<file path="src/rtl/cordic_phase_feeder.sv">
// Purpose: feeds a downstream CORDIC with quadrant-folded phase words and un-folds its results.
// Latency: start vector one cycle after enable; cos/sin one cycle after cordic_valid_i.
// Backpressure: one transaction in flight; a missing result is abandoned after TIMEOUT_CYCLES WAIT cycles.
module cordic_phase_feeder #(
    parameter int N_FRAC         = 7,
    parameter int X_INIT         = 78,
    parameter int TIMEOUT_CYCLES = 15
) (
    input  logic                     clk_i,
    input  logic                     rst_i,
    input  logic                     enable_i,
    input  logic [7:0]               freq_word_i,
    input  logic                     phase_load_i,
    input  logic [7:0]               phase_i,
    output logic signed [N_FRAC:0]   x_o,
    output logic signed [N_FRAC:0]   y_o,
    output logic signed [N_FRAC:0]   z_o,
    output logic                     data_out_valid_strobe_o,
    input  logic signed [N_FRAC:0]   cordic_x_i,
    input  logic signed [N_FRAC:0]   cordic_y_i,
    input  logic                     cordic_valid_i,
    output logic signed [N_FRAC:0]   cos_o,
    output logic signed [N_FRAC:0]   sin_o,
    output logic                     sample_valid_o,
    output logic                     busy_o,
    output logic                     timeout_o
);

    localparam int DW = N_FRAC + 1;
    localparam int CW = $clog2(TIMEOUT_CYCLES + 1);
    localparam logic signed [DW-1:0] D_MIN = {1'b1, {N_FRAC{1'b0}}};
    localparam logic signed [DW-1:0] D_MAX = {1'b0, {N_FRAC{1'b1}}};
    localparam logic [CW-1:0] CNT_LAST = CW'(TIMEOUT_CYCLES - 1);

    typedef enum logic [1:0] {
        S_IDLE,
        S_ISSUE,
        S_WAIT
    } state_t;

    state_t              r_state;
    logic [7:0]          r_phase;
    logic                r_fold;
    logic [CW-1:0]       r_cnt;
    logic signed [DW-1:0] r_x, r_y, r_z, r_cos, r_sin;
    logic                r_strobe, r_sample_vld, r_busy, r_timeout;

    logic signed [7:0]    w_s;
    logic                 w_fold;
    logic signed [7:0]    w_z_fold;
    logic signed [DW-1:0] w_neg_x, w_neg_y;

    // Fold the accumulator into [-64, 63]; adding 128 mod 256 is a flip of the sign bit.
    always_comb begin
        w_s      = signed'(r_phase);
        w_fold   = (w_s < -8'sd64) || (w_s > 8'sd63);
        w_z_fold = w_fold ? signed'(r_phase ^ 8'h80) : w_s;
        w_neg_x  = (cordic_x_i == D_MIN) ? D_MAX : -cordic_x_i;
        w_neg_y  = (cordic_y_i == D_MIN) ? D_MAX : -cordic_y_i;
    end

    // Transaction FSM with registered outputs and the phase accumulator.
    always_ff @(posedge clk_i or negedge rst_i) begin
        if (!rst_i) begin
            r_state      <= S_IDLE;
            r_phase      <= '0;
            r_fold       <= 1'b0;
            r_cnt        <= '0;
            r_x          <= '0;
            r_y          <= '0;
            r_z          <= '0;
            r_cos        <= '0;
            r_sin        <= '0;
            r_strobe     <= 1'b0;
            r_sample_vld <= 1'b0;
            r_busy       <= 1'b0;
            r_timeout    <= 1'b0;
        end else begin
            r_strobe     <= 1'b0;
            r_sample_vld <= 1'b0;
            r_timeout    <= 1'b0;
            case (r_state)
                S_IDLE: begin
                    if (enable_i) begin
                        r_state  <= S_ISSUE;
                        r_x      <= DW'(X_INIT);
                        r_y      <= '0;
                        r_z      <= DW'(w_z_fold);
                        r_fold   <= w_fold;
                        r_strobe <= 1'b1;
                        r_busy   <= 1'b1;
                    end
                end
                S_ISSUE: begin
                    r_state <= S_WAIT;
                    r_cnt   <= '0;
                end
                S_WAIT: begin
                    if (cordic_valid_i) begin
                        // A result arriving on the last WAIT cycle still wins over the timeout.
                        r_cos        <= r_fold ? w_neg_x : cordic_x_i;
                        r_sin        <= r_fold ? w_neg_y : cordic_y_i;
                        r_sample_vld <= 1'b1;
                        r_phase      <= r_phase + freq_word_i;
                        r_state      <= S_IDLE;
                        r_busy       <= 1'b0;
                    end else if (r_cnt == CNT_LAST) begin
                        r_timeout <= 1'b1;
                        r_state   <= S_IDLE;
                        r_busy    <= 1'b0;
                    end else begin
                        r_cnt <= r_cnt + 1'b1;
                    end
                end
                default: begin
                    r_state <= S_IDLE;
                    r_busy  <= 1'b0;
                end
            endcase
            // A load overrides any advance in the same cycle; the in-flight fold/z are untouched.
            if (phase_load_i) begin
                r_phase <= phase_i;
            end
        end
    end

    assign x_o                     = r_x;
    assign y_o                     = r_y;
    assign z_o                     = r_z;
    assign cos_o                   = r_cos;
    assign sin_o                   = r_sin;
    assign data_out_valid_strobe_o = r_strobe;
    assign sample_valid_o          = r_sample_vld;
    assign busy_o                  = r_busy;
    assign timeout_o               = r_timeout;

endmodule

</file>
<file path="config.mk">
export PLATFORM = asap7
export DESIGN_NAME = cordic_phase_feeder
export DESIGN_NICKNAME = d
export VERILOG_FILES = /design/src/rtl/cordic_phase_feeder.sv
export SDC_FILE = /design/constraint.sdc
export NUM_CORES = 1
export LEC_CHECK = 0
export BUFFER_PORTS_ARGS = -buffer_cell BUFx2_ASAP7_75t_R
export CORE_UTILIZATION = 41
export CORNER = TC
export DETAILED_ROUTE_END_ITERATION = 7
export HOLD_SLACK_MARGIN = 8.0
export PLACE_DENSITY = 0.7
export SKIP_CTS_REPAIR_TIMING = 1
export SLEW_MARGIN = 0
export SYNTH_ARGS = -nofsm -noshare
export SYNTH_HDL_FRONTEND = slang
export SYNTH_SLANG_ARGS = --single-unit
</file>
<file path="constraint.sdc">
# times in ps, capacitances in fF
create_clock -name clk_i -period 400 [get_ports clk_i]
set_input_delay 20 -clock clk_i [delete_from_list [all_inputs] [get_ports clk_i]]
set_output_delay 20 -clock clk_i [all_outputs]
set_load 2 [all_outputs]
</file>
==> results of run 1 <==
per-stage QoR:
stage | total power, mW | hold WS, ps | utilization, % | cell area (um^2)
final | 0.623 | 10.3 | 55.0 | 53.4
after global routing | 0.650 | 9.03 | 55.0 | 53.4
after CTS | 0.602 | -27.2 | 50.6 | 49.1
after detailed placement | 0.540 | 45.1 | 49.9 | 48.5
after global placement | 0.535 | 45.2 | 49.9 | 48.5
after floorplan | 0.477 | -1.16 | - | 43.5
path summary, 6_finish.rpt:
| kind | start | endpoint | slack [ps] | depth (start not counted) |
|---|---|---|---|---|
| worst max-delay path | r_phase[0] | r_phase[4] | 85 | 9 |
| worst min-delay path | rst_i | r_cnt[1] | 10 | 2 |
| worst max register to register | r_phase[0] | r_phase[4] | 85 | 9 |
| worst min register to register | sin_o[0] | sin_o[0] | 55 | 1 |
| max in group asynchronous | rst_i | sin_o[4] | 352 | 2 |
| min in group clk_i | freq_word_i[7] | r_phase[7] | 10 | 4 |
layout make-up:
cell class	instances	area, um^2	area share [%]
timing repair buffer	128	9.35	17.5
sequential	43	16.3	30.5
clock inverter	3	0.292	0.546
inverter	54	2.41	4.50
clock buffer	5	0.365	0.682
tap	72	2.10	3.93
tie	55	2.41	4.50
multi-input combinational	179	20.2	37.8
kinds of logic after synthesis:
logic type,count (synthesis),share of synthesized area (%)
XOR/XNOR,18,7.01
AND/OR/NAND/NOR,86,19.9
flip-flops,43,39.6
other,2,0.213
buffers and inverters,80,11.1
adder cells (fa/ha/maj),5,1.77
AO/OA/AOI/OAI,70,20.4
sequential cells by signal, summed over array words and instances (netlist names):
register / cells
busy_o: 1
cos_o: 8
data_out_valid_strobe_o: 1
r_cnt: 4
r_fold: 1
r_phase: 8
r_state: 2
sample_valid_o: 1
sin_o: 8
timeout_o: 1
x_o: 1
z_o: 7
layer usage:
| layer | vias up | routed length [um] | share of wire, % | global-route usage (%) |
|---|---|---|---|---|
| M1 | 1253 | - | - | - |
| M2 | 1681 | 307 | 36 | 14.7 |
| M3 | 158 | 416 | 49 | 13.8 |
| M4 | 48 | 69 | 8.2 | 2.42 |
| M5 | 0 | 48 | 5.7 | 2.83 |
| M6 | 0 | 0 | 0 | 0 |
| M7 | - | 0 | 0 | 0 |
power by group:
part | internal, mW | total [mW] | switching [mW]
Clock | 0.0174 | 0.0652 | 0.0477
Sequential | 0.189 | 0.226 | 0.0373
Combinational | 0.173 | 0.331 | 0.158
Yosys cell counts, types with 4 or more instances:
master,count,share of area [%]
OAI21x1,4,1.1
AND3x1,6,1.3
NAND2x1,22,4.7
OA21x2,19,4.7
AND2x2,18,3.8
AOI22x1,12,4.3
INVx1,52,5.5
AO21x1,14,3.0
OR3x1,14,3.0
NAND3x1,4,1.6
OA211x2,9,2.6
OR2x2,7,1.5
OR4x1,7,1.7
XNOR2x2,18,7.0
BUFx2,22,3.9
AO22x1,4,1.3
MAJx2,4,1.3
DFFASRHQNx1,43,40
worst reg2reg max path: cells and delay by family, from the launching register on:
kind	cells	stage delay, ps
AOI/OAI and AO/OA	2	45
xor gates and xnor gates	1	31
adders and majority gates	3	89
buffers and inverters	2	32
DFF	1	76
and+or+nand+nor	1	25
==> impl_metrics.tcl, run 1 <==
set metrics [dict create \
    slowest_delay_ps 76 \
    setup_viol 0 \
    first_iter_violations 76 \
    finalNonFillerCells 539 \
    numCtsBuffers 5 \
    drc 0 \
    wire_per_inst_um 1.56 \
    finalSetupTns_ps 0 \
    dp_hpwl_um 616 \
    required_ps 441 \
    ys_async_sr_fraction_pct 100 \
    core-area_um2 97.1 \
    dr_total_vias 3140 \
    clock_latency_ps 58 \
    skew_ps 6.83 \
    cts_root_buffer "BUFx2" \
    finalHoldViolCount 0 \
    grt-ovfl-total 0 \
    grt_pass1_vias 2906 \
    antenna_left 0 \
    tightest_slew_ps 189 \
    dr.pass1.iters 2 \
    fillers 537 \
    yosys_warnings 1 \
    slew_headroom_pct 40.8 \
    power-per-cell-area_mw_per_mm2 11700 \
    slowest_stage "DFFASRHQNx1" \
    syn-instance-count 304 \
    initial_utilization_pct 42.4 \
    grt_max_degree 44 \
    preCtsSetupSlack_ps 92.0 \
    arrival_ps 356 \
    grt_pass1_wl_mm 1.33 \
    slew_viol_final 0 \
    critPathKind "flop to flop" \
    layout_commonest_cell "BUFx2" \
    gp_congestion 0.521 \
    vdd_ir_drop_max_v 0.00446 \
    cts_tree "done" \
    cp-end-kind "flop" \
    worst_setup_path_start_kind "flop" \
    yosys.cell_types.count 38 \
    clock_path_buffers 2 \
    outcome "finished clean" \
    wirelength_um 842 \
    synth_area_um2 41.2 \
    path_max_fanout 3 \
    seq_area_frac_synth_pct 39.6 \
    viasPerCell 5.83 \
    nets 504 \
    die_area_um2 144 \
    worst_hold_path_type "primary input to asynchronous set/reset pin" \
    track_usage_pct 6.91 \
    crit_family "adder cells" \
    placed_cells 472 \
    n_antenna_cell 0 \
    period_share_pct 78.8 \
    syn_to_final_growth_pct 29.8 \
    ys.flop_type "DFFASRHQNx1" \
    syn_avg_cell_area_um2 0.135 \
    cts.sinks 43 \
    synth-seq-cells 43 \
    rows 36 \
    drive_gt1_share_pct 47.3 \
    clk_pin_slew_ps 46 \
    cp_cell_sequence "INVx1, AND2x2, FAx1, INVx1, MAJx2, MAJx2, XNOR2x2, AO21x1, OA211x2" \
    htreeDepth 2 \
    p_leak_nw 36.2 \
    chipWidth_um 12.0 \
    ios 81 \
    final_cell_mix "BUFx2 (132), INVx1 (52), DFFASRHQNx1 (43), TIEHIx1 (43), NAND2x1 (22)" \
    finalWorstSetupSlack_ps 84.9 \
    maxCapViolations 0 \
    die_h_um 12.0 \
    path_buf_inv 2 \
    period_needed_ps 315 \
    rsz0062_at_grt "no" \
    fmax_ghz 3.17 \
    io_buffer_count 68 \
]
Note: power is estimated with default switching activity, not from simulation.
==> inputs of run 2 (changes only) <==
- clock period: 400 -> 307 ps (I/O delays scaled with it)
==> run 2 against run 1 <==
Net effect: final area is 2.3% higher; cell count is 3.0% higher; critical path depth stayed put; critical endpoint unchanged; largest power group unchanged.
==> impl_metrics.tcl, run 2 (same netlist as run 1, synthesis figures left out) <==
set metrics [dict create \
    grt_pass1_wl_mm 1.30 \
    path_max_fanout 2 \
    power-per-cell-area_mw_per_mm2 15300 \
    clk_pin_slew_ps 45 \
    final_cell_mix "BUFx2 (144), INVx1 (52), DFFASRHQNx1 (43), TIEHIx1 (43), NAND2x1 (22)" \
    cp-end-kind "flop" \
    core-area_um2 97.1 \
    setup_viol 0 \
    arrival_ps 342 \
    nets 520 \
    fin_hold_ws_ps 4.52 \
    gp_congestion 0.509 \
    totalPowerFinal_mw 0.836 \
    first_iter_violations 49 \
    ios 81 \
    clock_path_buffers 2 \
    clock_latency_ps 58 \
    outcome "finished clean" \
    layout_commonest_cell "BUFx2" \
    viasPerCell 5.82 \
    slew_viol_final 0 \
    finalWorstSetupSlack_ps 5.17 \
    drc 0 \
    reg2reg_depth 9 \
    grt-ovfl-total 0 \
    period_needed_ps 302 \
    startpoint "r_phase[0]" \
    wl_m2_um 320 \
    track_usage_pct 6.73 \
    skew_ps 6.56 \
    rows 36 \
    required_ps 347 \
    finalSetupTns_ps 0 \
    reg2reg_to "r_phase[4]" \
    fmax_ghz 3.31 \
    r2r_slack_ps 5 \
    routed-wl-m3_um 410 \
    wire_per_inst_um 1.52 \
    antenna_left 0 \
    rsz0062_at_grt "yes" \
    maxCapViolations 0 \
    preCtsSetupSlack_ps 13.7 \
    reg2reg_from "r_phase[0]" \
    tightest_slew_ps 191 \
    worst_setup_path_start_kind "flop" \
    cts_root_buffer "BUFx2" \
    period_share_pct 98.3 \
    chipWidth_um 12.0 \
    dr.pass1.iters 3 \
    critPathKind "flop to flop" \
    numCtsBuffers 5 \
    die_h_um 12.0 \
    n_antenna_cell 0 \
    drive_gt1_share_pct 49.1 \
    cts.sinks 43 \
    grt_max_degree 44 \
    syn_to_final_growth_pct 32.8 \
    grt_pass1_vias 2846 \
    vdd_ir_drop_max_v 0.00587 \
    finalHoldViolCount 0 \
    initial_utilization_pct 42.4 \
    die_area_um2 144 \
    htreeDepth 2 \
    cts_tree "done" \
    p_leak_nw 37.5 \
    m4WireLength_um 63 \
    dr_total_vias 3229 \
    io_buffer_count 68 \
    worst_hold_path_type "primary input to asynchronous set/reset pin" \
    wirelength_um 844 \
    dp_hpwl_um 607 \
    slew_headroom_pct 40.2 \
    fillers 541 \
]
==> run 2: routing by layer <==
metal	vias up	part of all wire, %	global-route usage [%]
M7	-	0	0
M6	0	0	0
M5	0	5.8	3.20
M4	49	7.5	2.25
M3	181	49	13.1
M2	1714	38	14.5
M1	1285	-	-
==> run 2: cell type report <==
cell class | instances | area [um^2] | area share [%]
multi-input combinational | 179 | 20.2 | 37.0
sequential | 43 | 16.3 | 29.8
timing repair buffer | 144 | 10.6 | 19.3
inverter | 54 | 2.41 | 4.40
tie | 55 | 2.41 | 4.40
tap | 72 | 2.10 | 3.84
clock buffer | 5 | 0.365 | 0.667
clock inverter | 3 | 0.292 | 0.534
==> run 2: where the power goes <==
part           switching [mW]  internal, mW
clock                  0.0618        0.0227
sequential             0.0443         0.246
combinational           0.217         0.243
==> run 2: how the worst max path moves through the flow <==
stage | to | slack [ps]
final | r_phase[4] | 5
after global routing | r_phase[4] | -3
after CTS | r_phase[4] | 8
after detailed placement | r_phase[4] | 14
after global placement | r_phase[4] | 16
after floorplan | r_phase[4] | 13
==> run 2: critical path, stage by stage, from the launching register on <==
cell and delay (ps):
DFFASRHQNx1 67, INVx1 12, AND2x2 23, FAx1 29, INVx1 17, MAJx2 33
MAJx2 29, XNOR2x2 31, AO21x1 19, OA211x2 26
==> run 2: through the flow <==
stage	cells	utilization, %	cell area [um^2]
floorplan	357	-	43.5
global placement	476	50.3	48.8
detailed placement	476	50.3	48.8
CTS	484	50.9	49.5
global route	555	56.3	54.6
finish	555	56.3	54.6
==> inputs of run 3 (changes only) <==
- RECOVER_POWER: not set -> 100
==> run 3 against run 2 <==
Net effect: fmax rose by 0.32%; largest power group unchanged; die area did not move; critical path type unchanged; cell count did not move; worst setup slack improved by 0.97 ps; clock power barely moved; hold slack improved by 0.057 ps; total power fell by 0.18%; critical path depth did not move; non-clock buffer count did not move; register-to-register slack barely moved; highest routed layer unchanged; wire length rose by 0.12%; utilization barely moved.
==> impl_metrics.tcl, run 3 (same netlist as run 1, synthesis figures left out) <==
set metrics [dict create \
    outcome "finished clean" \
    finalHoldViolCount 0 \
    grt-ovfl-total 0 \
    numCtsBuffers 5 \
    clock_path_buffers 2 \
    regArea_um2 16.3 \
    cts.sinks 43 \
    fillers 543 \
    first_iter_violations 50 \
    path_buf_inv 2 \
    grt_pass1_wl_mm 1.30 \
    slowest_stage "DFFASRHQNx1" \
    cts_tree "done" \
    maxCapViolations 0 \
    setup_viol 0 \
    slew_headroom_pct 40.4 \
    skew_ps 6.51 \
    clock_latency_ps 58 \
    totalPowerFinal_mw 0.834 \
    io_buffer_count 68 \
    core-area_um2 97.1 \
    tightest_slew_ps 191 \
    arrival_ps 341 \
    vdd_ir_drop_max_v 0.00587 \
    worst_setup_path_start_kind "flop" \
    n_antenna_cell 0 \
    grt_pass1_vias 2846 \
    worst_hold_path_type "primary input to asynchronous set/reset pin" \
    critPathKind "flop to flop" \
    viasPerCell 5.84 \
    wirelength_um 845 \
    path_max_fanout 2 \
    clk_pin_slew_ps 45 \
    die_h_um 12.0 \
    period_needed_ps 301 \
    rows 36 \
    multiInputGateArea_um2 20.2 \
    nets 520 \
    chipWidth_um 12.0 \
    track_usage_pct 6.73 \
    final_cell_mix "BUFx2 (146), INVx1 (52), DFFASRHQNx1 (43), TIEHIx1 (43), NAND2x1 (22)" \
    slew_viol_final 0 \
    power-per-cell-area_mw_per_mm2 15300 \
    htreeDepth 2 \
    fin_hold_ws_ps 4.58 \
    cts_root_buffer "BUFx2" \
    cp_cell_sequence "INVx1, AND2x2, FAx1, INVx1, MAJx2, MAJx2, XNOR2x2, AO21x1, OA211x2" \
    cp-end-kind "flop" \
    drc 0 \
    initial_utilization_pct 42.4 \
    wire_per_inst_um 1.52 \
    ios 81 \
    dr.pass1.iters 3 \
    required_ps 347 \
    rsz0062_at_grt "yes" \
    dp_hpwl_um 607 \
    final_area_um2 54.6 \
    antenna_left 0 \
    slowest_delay_ps 67 \
    gp_congestion 0.509 \
    grt_max_degree 44 \
    m4WireLength_um 69 \
    fmax_ghz 3.32 \
    place_area_um2 48.8 \
    wl_m2_um 316 \
    p_leak_nw 37.5 \
    period_share_pct 98.0 \
    layout_commonest_cell "BUFx2" \
    drive_gt1_share_pct 49.1 \
    dr_total_vias 3243 \
    syn_to_final_growth_pct 32.7 \
    die_area_um2 144 \
    crit_family "adder cells" \
    routed-wl-m3_um 410 \
]
run 3: cell types whose count changed in the layout (fill, tap and decap cells not counted):
cell / before / now
BUFx2: 144 / 146
BUFx3: 5 / 3
run 3: power breakdown:
group / leakage (nW) / switching, mW / internal (mW)
registers: 7.69 / 0.0442 / 0.246
logic: 29.1 / 0.217 / 0.242
clock network: 0.699 / 0.0619 / 0.0227
run 3: worst reg2reg max path: cells and delay by family, from the launching register on:
kind / cells / stage delay (ps)
AO/OA/AOI/OAI: 2 / 45
XOR/XNOR: 1 / 31
AND/OR/NAND/NOR: 1 / 23
flip-flops: 1 / 67
adder cells (fa/ha/maj): 3 / 90
buffers and inverters: 2 / 29
run 3: area by class of cell:
| type | count | area share, % |
|---|---|---|
| Multi-Input combinational cell | 179 | 37.0 |
| Sequential cell | 43 | 29.8 |
| Timing Repair Buffer | 144 | 19.3 |
| Inverter | 54 | 4.40 |
| Tie cell | 55 | 4.40 |
| Tap cell | 72 | 3.84 |
| Clock buffer | 5 | 0.667 |
| Clock inverter | 3 | 0.534 |
run 3: layer usage:
| layer | up-vias | global-route usage [%] | share of wire [%] |
|---|---|---|---|
| M7 | - | 0 | 0 |
| M1 | 1285 | - | - |
| M4 | 49 | 2.25 | 8.2 |
| M2 | 1717 | 14.5 | 37 |
| M6 | 0 | 0 | 0 |
| M3 | 192 | 13.1 | 49 |
| M5 | 0 | 3.20 | 5.8 |
run 3: path summary, 6_finish.rpt:
| kind | slack, ps | cells after the start | start | endpoint |
|---|---|---|---|---|
| max | 6 | 9 | r_phase[0] | r_phase[4] |
| min | 5 | 2 | rst_i | busy_o |
| max reg2reg | 6 | 9 | r_phase[0] | r_phase[4] |
| min reg2reg | 56 | 1 | cos_o[5] | cos_o[5] |
| max in group asynchronous | 263 | 2 | rst_i | z_o[1] |
| min in group clk_i | 8 | 4 | enable_i | busy_o |
run 3: metrics by stage:
| stage | setup slack [ps] | util (%) | cells | TNS, ps |
|---|---|---|---|---|
| after floorplan | 13.2 | - | 357 | 0 |
| after global placement | 15.6 | 50.3 | 476 | 0 |
| after detailed placement | 13.7 | 50.3 | 476 | 0 |
| after CTS | 7.96 | 50.9 | 484 | 0 |
| after global routing | -2.53 | 56.2 | 555 | -2.53 |
| final | 6.14 | 56.2 | 555 | 0 |
